==> src/rtl/lib_cpu.sv <==
// Shared definitions for the 4-bit CPU: decoded instruction set seen by the
// program loader.
package lib_cpu;

  typedef enum logic [3:0] {
    ADD_A_IMM,
    ADD_B_IMM,
    MOV_A_IMM,
    MOV_B_IMM,
    MOV_A_B,
    MOV_B_A,
    JMP_IMM,
    JNC_IMM,
    IN_A,
    IN_B,
    OUT_B,
    OUT_IMM,
    INVALID
  } OPECODE;

endpackage

==> src/rtl/program_loader_if.sv <==
// Instruction stream (valid/ready) and ROM write port of the program loader.
// The loader is the slave; the program source / ROM side is the master.
interface program_loader_if;
  import lib_cpu::*;

  logic        in_valid;
  logic        in_ready;
  OPECODE      in_opecode;
  logic [3:0]  in_imm;
  logic        in_last;
  logic        rom_we;
  logic [3:0]  rom_addr;
  logic [7:0]  rom_wdata;

  modport master (
    output in_valid, in_opecode, in_imm, in_last,
    input  in_ready, rom_we, rom_addr, rom_wdata
  );

  modport slave (
    input  in_valid, in_opecode, in_imm, in_last,
    output in_ready, rom_we, rom_addr, rom_wdata
  );

endinterface

==> src/rtl/program_loader.sv <==
// Program loader: encodes a stream of decoded instructions into 8-bit ROM
// words, writes them from address 0 upward, pads the remainder with a fill
// word and holds the CPU while a load is in progress.
module program_loader
  import lib_cpu::*;
#(
  parameter int          DEPTH     = 16,
  parameter logic [7:0]  FILL_DATA = 8'h00
) (
  input  logic             clk,
  input  logic             rst,
  input  logic             start,
  program_loader_if.slave  bus,
  output logic             cpu_hold,
  output logic             busy,
  output logic             done,
  output logic             error,
  output logic [4:0]       count
);

  localparam logic [3:0] LAST_ADDR = 4'(DEPTH - 1);

  typedef enum logic [2:0] {
    S_IDLE,
    S_LOAD,
    S_PAD,
    S_DONE,
    S_ERROR
  } state_t;

  state_t      state;
  state_t      state_nx;
  logic [3:0]  ptr;
  logic [4:0]  cnt;
  logic        in_ready_c;
  logic        busy_c;
  logic        done_c;
  logic        error_c;
  logic        accept;
  logic        is_invalid;

  // ROM write stage, one cycle behind the accepting edge
  logic        we_p1;
  logic [3:0]  addr_p1;
  logic [7:0]  wdata_p1;

  // Opcode nibble plus immediate; register-only moves and I/O reads carry a
  // zero immediate field regardless of what the source supplied.
  function automatic logic [7:0] encode(input OPECODE op, input logic [3:0] imm);
    logic [3:0] opn;
    logic       zero_imm;
    opn      = 4'h0;
    zero_imm = 1'b0;
    case (op)
      ADD_A_IMM: opn = 4'b0000;
      ADD_B_IMM: opn = 4'b0101;
      MOV_A_IMM: opn = 4'b0011;
      MOV_B_IMM: opn = 4'b0111;
      MOV_A_B:   begin opn = 4'b0001; zero_imm = 1'b1; end
      MOV_B_A:   begin opn = 4'b0100; zero_imm = 1'b1; end
      JMP_IMM:   opn = 4'b1111;
      JNC_IMM:   opn = 4'b1110;
      IN_A:      begin opn = 4'b0010; zero_imm = 1'b1; end
      IN_B:      begin opn = 4'b0110; zero_imm = 1'b1; end
      OUT_B:     begin opn = 4'b1001; zero_imm = 1'b1; end
      OUT_IMM:   opn = 4'b1011;
      default:   opn = 4'b0000;
    endcase
    return {opn, (zero_imm ? 4'h0 : imm)};
  endfunction

  assign accept     = bus.in_valid && in_ready_c;
  assign is_invalid = (bus.in_opecode == INVALID);

  // State register
  always_ff @(posedge clk) begin
    if (rst) begin
      state <= S_IDLE;
    end else begin
      state <= state_nx;
    end
  end

  // Next-state decode
  always_comb begin
    state_nx = state;
    case (state)
      S_IDLE, S_DONE, S_ERROR: begin
        if (start) state_nx = S_LOAD;
      end
      S_LOAD: begin
        if (accept) begin
          if (is_invalid)             state_nx = S_ERROR;
          else if (ptr == LAST_ADDR)  state_nx = S_DONE;
          else if (bus.in_last)       state_nx = S_PAD;
        end
      end
      S_PAD: begin
        if (ptr == LAST_ADDR) state_nx = S_DONE;
      end
      default: state_nx = S_IDLE;
    endcase
  end

  // Status outputs decoded from the registered state only
  always_comb begin
    in_ready_c = 1'b0;
    busy_c     = 1'b0;
    done_c     = 1'b0;
    error_c    = 1'b0;
    case (state)
      S_LOAD:  begin in_ready_c = 1'b1; busy_c = 1'b1; end
      S_PAD:   busy_c  = 1'b1;
      S_DONE:  done_c  = 1'b1;
      S_ERROR: error_c = 1'b1;
      default: ;
    endcase
  end

  // Address pointer, word count and registered ROM write port
  always_ff @(posedge clk) begin
    if (rst) begin
      ptr      <= 4'd0;
      cnt      <= 5'd0;
      we_p1    <= 1'b0;
      addr_p1  <= 4'd0;
      wdata_p1 <= 8'd0;
    end else begin
      we_p1 <= 1'b0;
      case (state)
        S_IDLE, S_DONE, S_ERROR: begin
          if (start) begin
            ptr <= 4'd0;
            cnt <= 5'd0;
          end
        end
        S_LOAD: begin
          if (accept && !is_invalid) begin
            we_p1    <= 1'b1;
            addr_p1  <= ptr;
            wdata_p1 <= encode(bus.in_opecode, bus.in_imm);
            ptr      <= ptr + 4'd1;
            cnt      <= cnt + 5'd1;
          end
        end
        S_PAD: begin
          we_p1    <= 1'b1;
          addr_p1  <= ptr;
          wdata_p1 <= FILL_DATA;
          ptr      <= ptr + 4'd1;
        end
        default: ;
      endcase
    end
  end

  assign bus.in_ready  = in_ready_c;
  assign bus.rom_we    = we_p1;
  assign bus.rom_addr  = addr_p1;
  assign bus.rom_wdata = wdata_p1;
  assign busy          = busy_c;
  assign done          = done_c;
  assign error         = error_c;
  assign count         = cnt;
  assign cpu_hold      = busy_c | we_p1;

endmodule

==> src/flat_wrapper.sv <==
// flat-port wrapper written by rule: the top's interface ports become plain ports
module program_loader_flat import lib_cpu::*;
#(
  parameter int          DEPTH     = 16,
  parameter logic [7:0]  FILL_DATA = 8'h00
)
  (clk, rst, start, cpu_hold, busy, done, error, count, bus_in_valid, bus_in_opecode, bus_in_imm, bus_in_last, bus_in_ready, bus_rom_we, bus_rom_addr, bus_rom_wdata);
  program_loader_if bus_i ();
  input  logic clk;
  input  logic rst;
  input  logic start;
  output logic cpu_hold;
  output logic busy;
  output logic done;
  output logic error;
  output logic [4:0] count;
  input wire logic [$bits(bus_i.in_valid)-1:0] bus_in_valid;
  input wire logic [$bits(bus_i.in_opecode)-1:0] bus_in_opecode;
  input wire logic [$bits(bus_i.in_imm)-1:0] bus_in_imm;
  input wire logic [$bits(bus_i.in_last)-1:0] bus_in_last;
  output wire logic [$bits(bus_i.in_ready)-1:0] bus_in_ready;
  output wire logic [$bits(bus_i.rom_we)-1:0] bus_rom_we;
  output wire logic [$bits(bus_i.rom_addr)-1:0] bus_rom_addr;
  output wire logic [$bits(bus_i.rom_wdata)-1:0] bus_rom_wdata;
  assign bus_i.in_valid = bus_in_valid;
  assign bus_i.in_opecode = bus_in_opecode;
  assign bus_i.in_imm = bus_in_imm;
  assign bus_i.in_last = bus_in_last;
  assign bus_in_ready = bus_i.in_ready;
  assign bus_rom_we = bus_i.rom_we;
  assign bus_rom_addr = bus_i.rom_addr;
  assign bus_rom_wdata = bus_i.rom_wdata;
  program_loader #(.DEPTH(DEPTH), .FILL_DATA(FILL_DATA)) u_core (.clk(clk), .rst(rst), .start(start), .bus(bus_i), .cpu_hold(cpu_hold), .busy(busy), .done(done), .error(error), .count(count));
endmodule
==> config.mk <==
export PLATFORM = asap7
export DESIGN_NAME = program_loader_flat
export DESIGN_NICKNAME = d
export VERILOG_FILES = /design/src/rtl/lib_cpu.sv /design/src/rtl/program_loader_if.sv /design/src/rtl/program_loader.sv /design/src/flat_wrapper.sv
export SDC_FILE = /design/constraint.sdc
export NUM_CORES = 1
export LEC_CHECK = 0
export BUFFER_PORTS_ARGS = -buffer_cell BUFx2_ASAP7_75t_R
export CAP_MARGIN = 20
export CORE_AREA = 1 1 7.8 8
export CORNER = TC
export DETAILED_ROUTE_END_ITERATION = 10
export DIE_AREA = 0 0 8.8 9
export HOLD_SLACK_MARGIN = 8.0
export PLACE_DENSITY = 0.77
export SETUP_SLACK_MARGIN = 40.0
export SYNTH_ARGS = -nofsm -noshare
export SYNTH_HDL_FRONTEND = slang
export SYNTH_SLANG_ARGS = --single-unit
export TNS_END_PERCENT = 5
==> constraint.sdc <==
# times in ps, capacitances in fF
create_clock -name clk -period 240 [get_ports clk]
set_input_delay 24 -clock clk [delete_from_list [all_inputs] [get_ports clk]]
set_output_delay 24 -clock clk [all_outputs]
set_load 2 [all_outputs]
Word-level counts from Yosys, hierarchy flattened
Cells that the tools add are included.

word-level totals
  output and inout port bits = 23
  flip-flop bits (word level) = 25
  input port bits = 13
  logic and storage cells = 74

operators by class
  bitwise operators = 1
  multiplexer cells = 29
  $add $sub $neg = 2
  reduce and logical (&&, ||, !) cells = 14
  equal/unequal tests = 22

operators by type and width
  operator                                        count
  one-hot mux 4 bit (11 select lines)             1
  == test 4 bit (second input constant)           6
  2-to-1 mux 3 bit                                6
  == test 4 x 3 -> 1 bit (second input constant)  4
  2-to-1 mux 4 bit                                4
  one-hot mux 8 bit (2 select lines)              1
  one-hot mux 4 bit (3 select lines)              1
  2-to-1 mux 5 bit                                2
  one-hot mux 5 bit (2 select lines)              1
  2-to-1 mux 1 bit                                9
  one-hot mux 3 bit (3 select lines)              1
  == test 4 x 2 -> 1 bit (second input constant)  2
  2-to-1 mux 8 bit                                1
  one-hot mux 4 bit (2 select lines)              1
  == test 3 x 2 -> 1 bit (second input constant)  2
  != test 2 x 1 -> 1 bit (second input constant)  3
  AND reduction 3 bit                             2
  adder 5 x 1 -> 5 bit (second input constant)    1
  OR reduction 5 bit                              1
  adder 4 x 1 -> 4 bit (second input constant)    1
  == test 4 x 1 -> 1 bit (second input constant)  1
  != test 4 x 2 -> 1 bit (second input constant)  1
  AND reduction 4 bit                             1
  nonzero test 2 bit                              2
  other kinds (12)                                13

Longest topological paths before layout
Gate-level depths: netlist of run 1.

  depth after elaboration = 10
  gate-level depth with buffers = 8
  mapped depth without buffers = 6

Worst setup path after synthesis of run 1
OpenSTA, ideal clock, no wires.

  path kind = reg-to-reg
  start point = register u_core.state[2]
  end point = register u_core.ptr[0]
  setup time = 17.7 ps
  stages on the path, launching flop included = 9
  clock period less this slack = 251.7 ps
  required time = 222.3 ps
  slack = -11.7 ps
  data arrival time = 234.0 ps
  path buffers = 3
  path through = DFFHQNx1 BUFx12f INVx8 OR4x1 OA21x2 BUFx6f BUFx12f NOR2x1 OA21x2

on the way
  word-level cells in the longest chain between the ends = 6
  elaborated cells on any way between the ends = 14
  those cells by class = eq/ne (6); mux (2); reduce/logical (6)

RTL lines
  element                           RTL line                                      text
  from (decl)                       program_loader.sv:31                          state_t state;
  from (signal assigned)            program_loader.sv:80                          state <= state_nx;
  == test 3 x 1 -> 1 bit            program_loader.sv:111, program_loader.sv:130
  2-to-1 mux 1 bit                  program_loader.sv:111                         case (state)
  logical AND 1 bit                 program_loader.sv:72                          assign accept = bus.in_valid && in_ready_c;
  logical AND 1 bit                 program_loader.sv:138                         if (accept && !is_invalid) begin
  != test 2 x 1 -> 1 bit (no line)  -
  AND reduction 3 bit (no line)     -
  to (signal assigned)              program_loader.sv:142                         ptr <= ptr + 4'd1;
  to (signal assigned)              program_loader.sv:150                         ptr <= ptr + 4'd1;
  to (decl)                         program_loader.sv:33                          logic [3:0] ptr;

Parallel ways exist; a longest one is shown, timed or not.
A chain may end at the register's enable or synchronous reset.

Final worst setup path of run 1
  start point = register u_core.state[1]
  end point = output cpu_hold

on the way
  word-level cells in the longest chain between the ends = 4
  elaborated cells on any way between the ends = 5
  those cells by class = eq/ne (2); mux (1); bitwise (1); reduce/logical (1)

RTL lines
  element                                                           RTL line               text
  == test 3 x 2 -> 1 bit or == test 3 x 1 -> 1 bit (tied branches)  program_loader.sv:111
  OR reduction 2 bit (no line) *                                    -
  2-to-1 mux 1 bit *                                                program_loader.sv:111
  bitwise OR 1 bit *                                                program_loader.sv:165  assign cpu_hold = busy_c | we_p1;
  to (decl)                                                         flat_wrapper.sv:12     output logic cpu_hold;

Every way passes the cells marked *; elsewhere a longest branch is shown, timed or not.

==> flow_metrics.env, run 1 <==
export IMPL_top_layer_used="M5"
export IMPL_die_area_um2=79.2
export IMPL_min_period_ps=269
export IMPL_grt_ovfl_total=0
export IMPL_place_area_um2=27.9
export IMPL_r2r_start="u_core.state[1]$_SDFFE_PP0P_"
export IMPL_io_pins=36
export IMPL_syn_area_per_cell_um2=0.122
export IMPL_status="complete, but fails checks"
export IMPL_rsz0062_at_grt="yes"
export IMPL_yosysTopAreaCell="DFFHQNx1"
export IMPL_wl_m2_um=161
export IMPL_max_freq_mhz=3720
export IMPL_cts_max_path_buffers=2
export IMPL_timing_rr_end="u_core.ptr[1]$_SDFFE_PP0P_"
export IMPL_grtUsageTotal_pct=7.28
export IMPL_finish_net_count=270
export IMPL_final_common_cell="BUFx2"
export IMPL_core_um2=45.6
export IMPL_slew_viol_final=0
export IMPL_reg2reg_slack_ps=-18
export IMPL_row_count=25
export IMPL_grt_pass1_vias=1880
export IMPL_required_ps=216
export IMPL_grt_first_pass_wirelength_um=751
export IMPL_layout_drive_gt1_share_pct=50.4
export IMPL_wl_m4_um=33
export IMPL_drtIter0Drc=59
export IMPL_cp_arrival_ps=245
export IMPL_worstHoldStart="bus_in_last"
export IMPL_ir_drop_mv=4.63
export IMPL_holdPathEnd="u_core.state[0]$_SDFFE_PP0P_"
export IMPL_diodes=0
export IMPL_cts_tree="done"
export IMPL_synth_nets=197
export IMPL_place_detailed_hpwl_um=335
export IMPL_wl_per_cell_um=1.43
export IMPL_synth_top_area_share_pct=32.5
export IMPL_clock_skew_ps=6.78
export IMPL_synth_sequential_area_ratio_pct=32.5
export IMPL_critical_path_class="reg -> out"
export IMPL_wl_um=438
export IMPL_remaining_drc_errors=0
export IMPL_clock_sinks=25
export IMPL_ant_nets=0
export IMPL_ys_ff_latch=25
export IMPL_syn_cell_area_um2=22.4
export IMPL_gp_congestion=0.505
export IMPL_clkLatencyLatePin_ps=54
export IMPL_worstMarginPinSlew_ps=84.5
export IMPL_setup_violations=21
export IMPL_ff2ff_path_depth=7
export IMPL_cts_root_buf="BUFx2"
export IMPL_p_per_area_nw_per_um2=20500
export IMPL_h_tree_depth=1
export IMPL_hp_class="in -> reg"
export IMPL_viasPerCell=6.13
export IMPL_wl_m3_um=225
export IMPL_worstHoldPathCells=4
export IMPL_portBuffers=35
export IMPL_timing_final_crit_share_pct=112
export IMPL_route_vias_total=1876
export IMPL_yosysWarningCount=1
export IMPL_startpoint_type="flop"
export IMPL_worst_slack_ps=-28.9
export IMPL_hold_viol=0
export IMPL_cp_end_kind="primary output"
export IMPL_cts_buffers=3
export IMPL_worstPathMaxFanout=4
export IMPL_slew_headroom_pct=73.6
export IMPL_grt_start_max_net_pins=17
export IMPL_start_util_pct=49.2
export IMPL_synthTopCellsByArea="DFFHQNx1 (33%), INVx1 (7.0%), OR3x1 (5.9%), OA211x2 (4.7%), AO32x1 (4.2%)"
export IMPL_die_h_um=9
export IMPL_firstDrtPassIters=4
export IMPL_violations="negative setup slack"
export IMPL_layout_common_cells="BUFx2 (43), INVx1 (33), BUFx3 (32)"
export IMPL_path_clk_slew_ps=47
export IMPL_synth_cell_type_count=32
export IMPL_syn_inst=184
export IMPL_final_area_um2=29.5
export IMPL_max_cap_violations=0
export IMPL_area_growth_syn_to_layout_pct=31.8
export IMPL_power_leakage_nw=28.9
export IMPL_setup_tns_ps=-205
export IMPL_die_x_um=8.80
report_power, final:
group	switching, mW	internal (mW)
Clock	0.0432	0.0162
Sequential	0.0186	0.166
Combinational	0.173	0.187
Total	0.235	0.369
what timing repair did:
action / in CTS / in global routing
endpoints found under the hold margin: 6 / 0
setup buffers: 2 / 1
resized for setup: 13 / 2
hold buffers: 9 / 0
pin swaps: 13 / 7
endpoints found under the setup margin: 31 / 32
flip-flops by register name, indices dropped and copies added (netlist names):
| register | cells |
|---|---|
| u_core.state | 3 |
| u_core.bus.rom_wdata | 8 |
| u_core.count | 5 |
| u_core.bus.rom_addr | 4 |
| u_core.ptr | 4 |
| u_core.bus.rom_we | 1 |
worst max-delay path: stages, from the launching register on:
cell	delay, ps
DFFHQNx2	77
BUFx3	25
XOR2x2	35
BUFx3	19
AO21x1	18
BUFx3	18
layout make-up:
class	instances	area, um^2
clock inverters	1	0.117
multi-input cells	112	12.2
repair buffers	76	6.30
fillers	239	16.0
inverters	39	1.88
flip-flops and latches	25	7.33
well taps	50	1.46
clock buffers	3	0.219
routing by layer:
layer | GRT usage [%] | vias to the layer above
M7 | 0 | -
M6 | 0 | 0
M5 | 2.87 | 0
M4 | 2.60 | 24
M3 | 15.8 | 89
M2 | 14.0 | 984
M1 | - | 779
worst max-delay path by stage:
| stage | from | endpoint | cells after the start |
|---|---|---|---|
| 2_1_floorplan | u_core.state[2]$_SDFFE_PP0P_ | u_core.ptr[0]$_SDFFE_PP0P_ | 8 |
| 3_3_place_gp | u_core.state[0]$_SDFFE_PP0P_ | u_core.state[2]$_SDFFE_PP0P_ | 5 |
| 4_1_cts | u_core.state[1]$_SDFFE_PP0P_ | cpu_hold | 5 |
| 3_5_place_dp | u_core.state[0]$_SDFFE_PP0P_ | u_core.state[2]$_SDFFE_PP0P_ | 5 |
| 6_report | u_core.state[1]$_SDFFE_PP0P_ | cpu_hold | 5 |
| 5_1_grt | u_core.state[1]$_SDFFE_PP0P_ | cpu_hold | 5 |
Yosys cell counts:
master and instances:
AOI21x1 1, INVx8 1, AO31x2 1, BUFx6f 2, OA21x2 9, OAI21x1 4, AO32x1 8, XOR2x2 3
DFFHQNx1 25, OA211x2 9, AND3x1 6, INVx1 36, OR4x1 3, AND5x1 3, NAND3x2 1, BUFx2 3
OR3x1 15, AND2x2 8, AOI211x1 3, OA31x2 2, AO21x1 9, INVx2 2, NOR2x1 9, AO221x1 3
OR4x2 1, NAND2x1 6, NAND3x1 1, BUFx3 1, AND4x1 2, BUFx12f 2, AOI22x1 1, OR2x2 4
logic make-up after synthesis:
family,Yosys count,share of synthesized area [%]
AOI/OAI and AO/OA,50,27.0
xor gates and xnor gates,3,2.15
buffers and inverters,47,13.2
DFF,25,32.5
and+or+nand+nor,59,25.1
per-stage QoR:
stage | utilization [%] | power [mW] | worst slack (ps) | hold slack (ps) | instances
floorplan | - | 0.443 | -3.37 | 31.0 | 184
global placement | 61.2 | 0.522 | -10.8 | 47.8 | 290
detailed placement | 61.2 | 0.523 | -11.3 | 48.1 | 290
CTS | 64.6 | 0.598 | -31.3 | 13.3 | 305
global route | 64.8 | 0.625 | -35.8 | 12.7 | 306
finish | 64.8 | 0.604 | -28.9 | 14.1 | 306
(Power assumes the default switching activity.)
==> run 2, diff against run 1 <==
ABC_AREA = 1   (was default)
CORE_AREA = 1 1 8.4 8.6   (was 1 1 7.8 8)
DIE_AREA = 0 0 9.4 9.6   (was 0 0 8.8 9)
PLACE_DENSITY = 0.75   (was 0.77)
==> flow_metrics.env, run 2 <==
export IMPL_status="complete, but fails checks"
export IMPL_violations="negative setup slack"
export IMPL_slowest_stage="DFFHQNx1"
export IMPL_synthAdderAreaFrac_pct=0
export IMPL_slew_headroom_pct=79.2
export IMPL_viasPerCell=5.67
export IMPL_cts_tree="done"
export IMPL_grt_start_max_net_pins=18
export IMPL_cp_end_kind="primary output"
export IMPL_place_detailed_hpwl_um=396
export IMPL_drtIter0Drc=16
export IMPL_synth_comb_area_leader="simple AND/OR/NAND/NOR gates"
export IMPL_grt_first_pass_wirelength_um=886
export IMPL_required_ps=216
export IMPL_gp_congestion=0.509
export IMPL_async_flop_share_pct=0
export IMPL_route_vias_total=2053
export IMPL_synth_cell_type_count=29
export IMPL_cp_arrival_ps=239
export IMPL_syn_area_per_cell_um2=0.120
export IMPL_critPathTopFamily="flip-flops"
export IMPL_portBuffers=35
export IMPL_die_area_um2=90.2
export IMPL_layout_common_cells="BUFx3 (37), BUFx2 (36), INVx1 (32)"
export IMPL_wl_per_cell_um=1.47
export IMPL_max_cap_violations=0
export IMPL_finish_net_count=322
export IMPL_ant_nets=0
export IMPL_finalNonFillerCells=362
export IMPL_remaining_drc_errors=0
export IMPL_synth_nets=235
export IMPL_synth_sequential_area_ratio_pct=27.4
export IMPL_worstMarginPinSlew_ps=66.5
export IMPL_wl_um=533
export IMPL_slowest_delay_ps=76
export IMPL_rsz0062_at_grt="yes"
export IMPL_ys_top_cells_by_count="INVx1 (40), NOR2x1 (28), DFFHQNx1 (25), AOI21x1 (20), OAI21x1 (17)"
export IMPL_setup_violations=30
export IMPL_cpMostUsedCell="NOR2x2"
export IMPL_ys_ff_latch=25
export IMPL_ir_drop_mv=6.82
export IMPL_fillers=276
export IMPL_worst_slack_ps=-23.0
export IMPL_core_um2=53.5
export IMPL_slew_viol_final=0
export IMPL_syn_cell_area_um2=26.6
export IMPL_yosysTopAreaCell="DFFHQNx1"
export IMPL_synth_top_area_share_pct=27.4
export IMPL_wl_m2_um=197
export IMPL_critical_path_class="reg -> out"
export IMPL_hp_class="in -> reg"
export IMPL_min_period_ps=263
export IMPL_diodes=0
export IMPL_power_leakage_nw=36.3
export IMPL_clkLatencyLatePin_ps=51
export IMPL_max_freq_mhz=3800
export IMPL_fin_hold_ws_ps=19.2
export IMPL_firstDrtPassIters=2
export IMPL_place_area_um2=33.1
export IMPL_p_per_area_nw_per_um2=24300
export IMPL_syn_inst=222
export IMPL_setup_tns_ps=-453
export IMPL_crit_chain="INVx3 -> NAND2x2 -> NOR2x2 -> BUFx6f -> NOR2x2 -> NAND2x1 -> BUFx3"
export IMPL_synthTopCellsByArea="DFFHQNx1 (27%), NOR2x1 (9.2%), AOI21x1 (8.8%), OAI21x1 (7.5%), INVx1 (6.6%)"
export IMPL_largest_reg_flops=8
export IMPL_wl_m4_um=40
export IMPL_final_common_cell="BUFx3"
export IMPL_cts_buffers=3
export IMPL_place_ws_ps=-9.04
export IMPL_die_x_um=9.40
export IMPL_cts_max_path_buffers=2
export IMPL_hold_viol=0
export IMPL_grtUsageTotal_pct=7.82
export IMPL_start_util_pct=49.7
export IMPL_grt_ovfl_total=0
export IMPL_startpoint_type="flop"
export IMPL_grt_pass1_vias=2007
export IMPL_wl_m3_um=271
export IMPL_h_tree_depth=1
export IMPL_row_count=27
export IMPL_synth_compound_area_share_pct=24.6
export IMPL_die_h_um=9.60
export IMPL_layout_drive_gt1_share_pct=46.8
export IMPL_clock_skew_ps=4.35
export IMPL_yosysWarningCount=1
export IMPL_area_growth_syn_to_layout_pct=37.4
export IMPL_io_pins=36
export IMPL_final_area_um2=36.6
export IMPL_yosys_area_share_simple_pct=34.4
export IMPL_dp_cells=339
export IMPL_worstPathMaxFanout=3
export IMPL_yosysMostFrequentCell="INVx1"
export IMPL_path_clk_slew_ps=43
export IMPL_synthXorXnorAreaFrac_pct=3.02
export IMPL_path_buf_inv=3
export IMPL_clock_sinks=25
export IMPL_cts_root_buf="BUFx2"
export IMPL_timing_final_crit_share_pct=110
export IMPL_synth_ff_type="DFFHQNx1"
[run 2: changes by cell type after synthesis, sizes merged, moves of 4 or more]
cell	before	now
NOR2	9	38
AOI21	1	20
INV	39	45
OA211	9	0
NAND2	6	19
OAI21	4	17
OR3	15	1
OR2	4	0
AND2	8	4
AO21	9	16
NAND3	2	12
AO32	8	0
OA21	9	5
[run 2: per-stage QoR]
stage               power [mW]  util [%]
global placement         0.729      61.8
floorplan                0.587         -
finish                   0.890      68.3
global route             0.920      68.3
detailed placement       0.733      61.8
CTS                      0.875      67.0
[run 2: kinds of logic (layout without fill, tap and decap cells)]
group	count (synthesis)	count (layout)
compound gates	60	60
xor+xnor	5	5
flops	25	25
simple gates	81	81
buf+inv	51	137
[run 2: where the power goes]
part / switching (mW) / total, mW / internal [mW]
Combinational: 0.334 / 0.635 / 0.302
Sequential: 0.0219 / 0.199 / 0.177
Clock: 0.0382 / 0.0552 / 0.0171
Total: 0.394 / 0.890 / 0.496
[run 2: final timing paths]
kind,start,end,slack (ps),depth (start not counted)
worst max-delay path,u_core.state[1]$_SDFFE_PP0P_,cpu_hold,-23,7
worst min-delay path,bus_in_opecode[0],u_core.bus.rom_wdata[4]$_SDFFE_PP0P_,19,5
worst max register to register,u_core.state[0]$_SDFFE_PP0P_,u_core.count[4]$_SDFFE_PP0P_,-21,9
worst min register to register,u_core.bus.rom_wdata[2]$_SDFFE_PP0P_,u_core.bus.rom_wdata[2]$_SDFFE_PP0P_,52,1
[run 2: layout make-up]
class	count	area, um^2	area share, %
multi-input cells	146	16.8	45.9
repair buffers	88	8.34	22.8
flip-flops and latches	25	7.33	20.1
inverters	45	2.23	6.10
well taps	54	1.57	4.31
clock buffers	4	0.292	0.798
[run 2: metal layers]
layer	track usage, %	up-vias	share of wire, %
M7	0	-	0
M6	0	0	0
M5	3.12	2	4.3
M4	2.19	29	7.5
M3	16.4	90	51
M2	16.2	1064	37
M1	-	868	-
[run 2: worst min-delay path: stages]
cell and delay (ps):
BUFx2 16, AO21x1 19, NOR2x1 13, NOR2x2 12, NOR2x2 8
[run 2: timing repair]
item / 4_1_cts / 5_1_grt
setup endpoints to repair: 34 / 35
pin swaps: 18 / 8
resized for setup: 28 / 14
setup buffers: 11 / 2
hold endpoints to repair: 8 / 0
hold buffers: 6 / 0
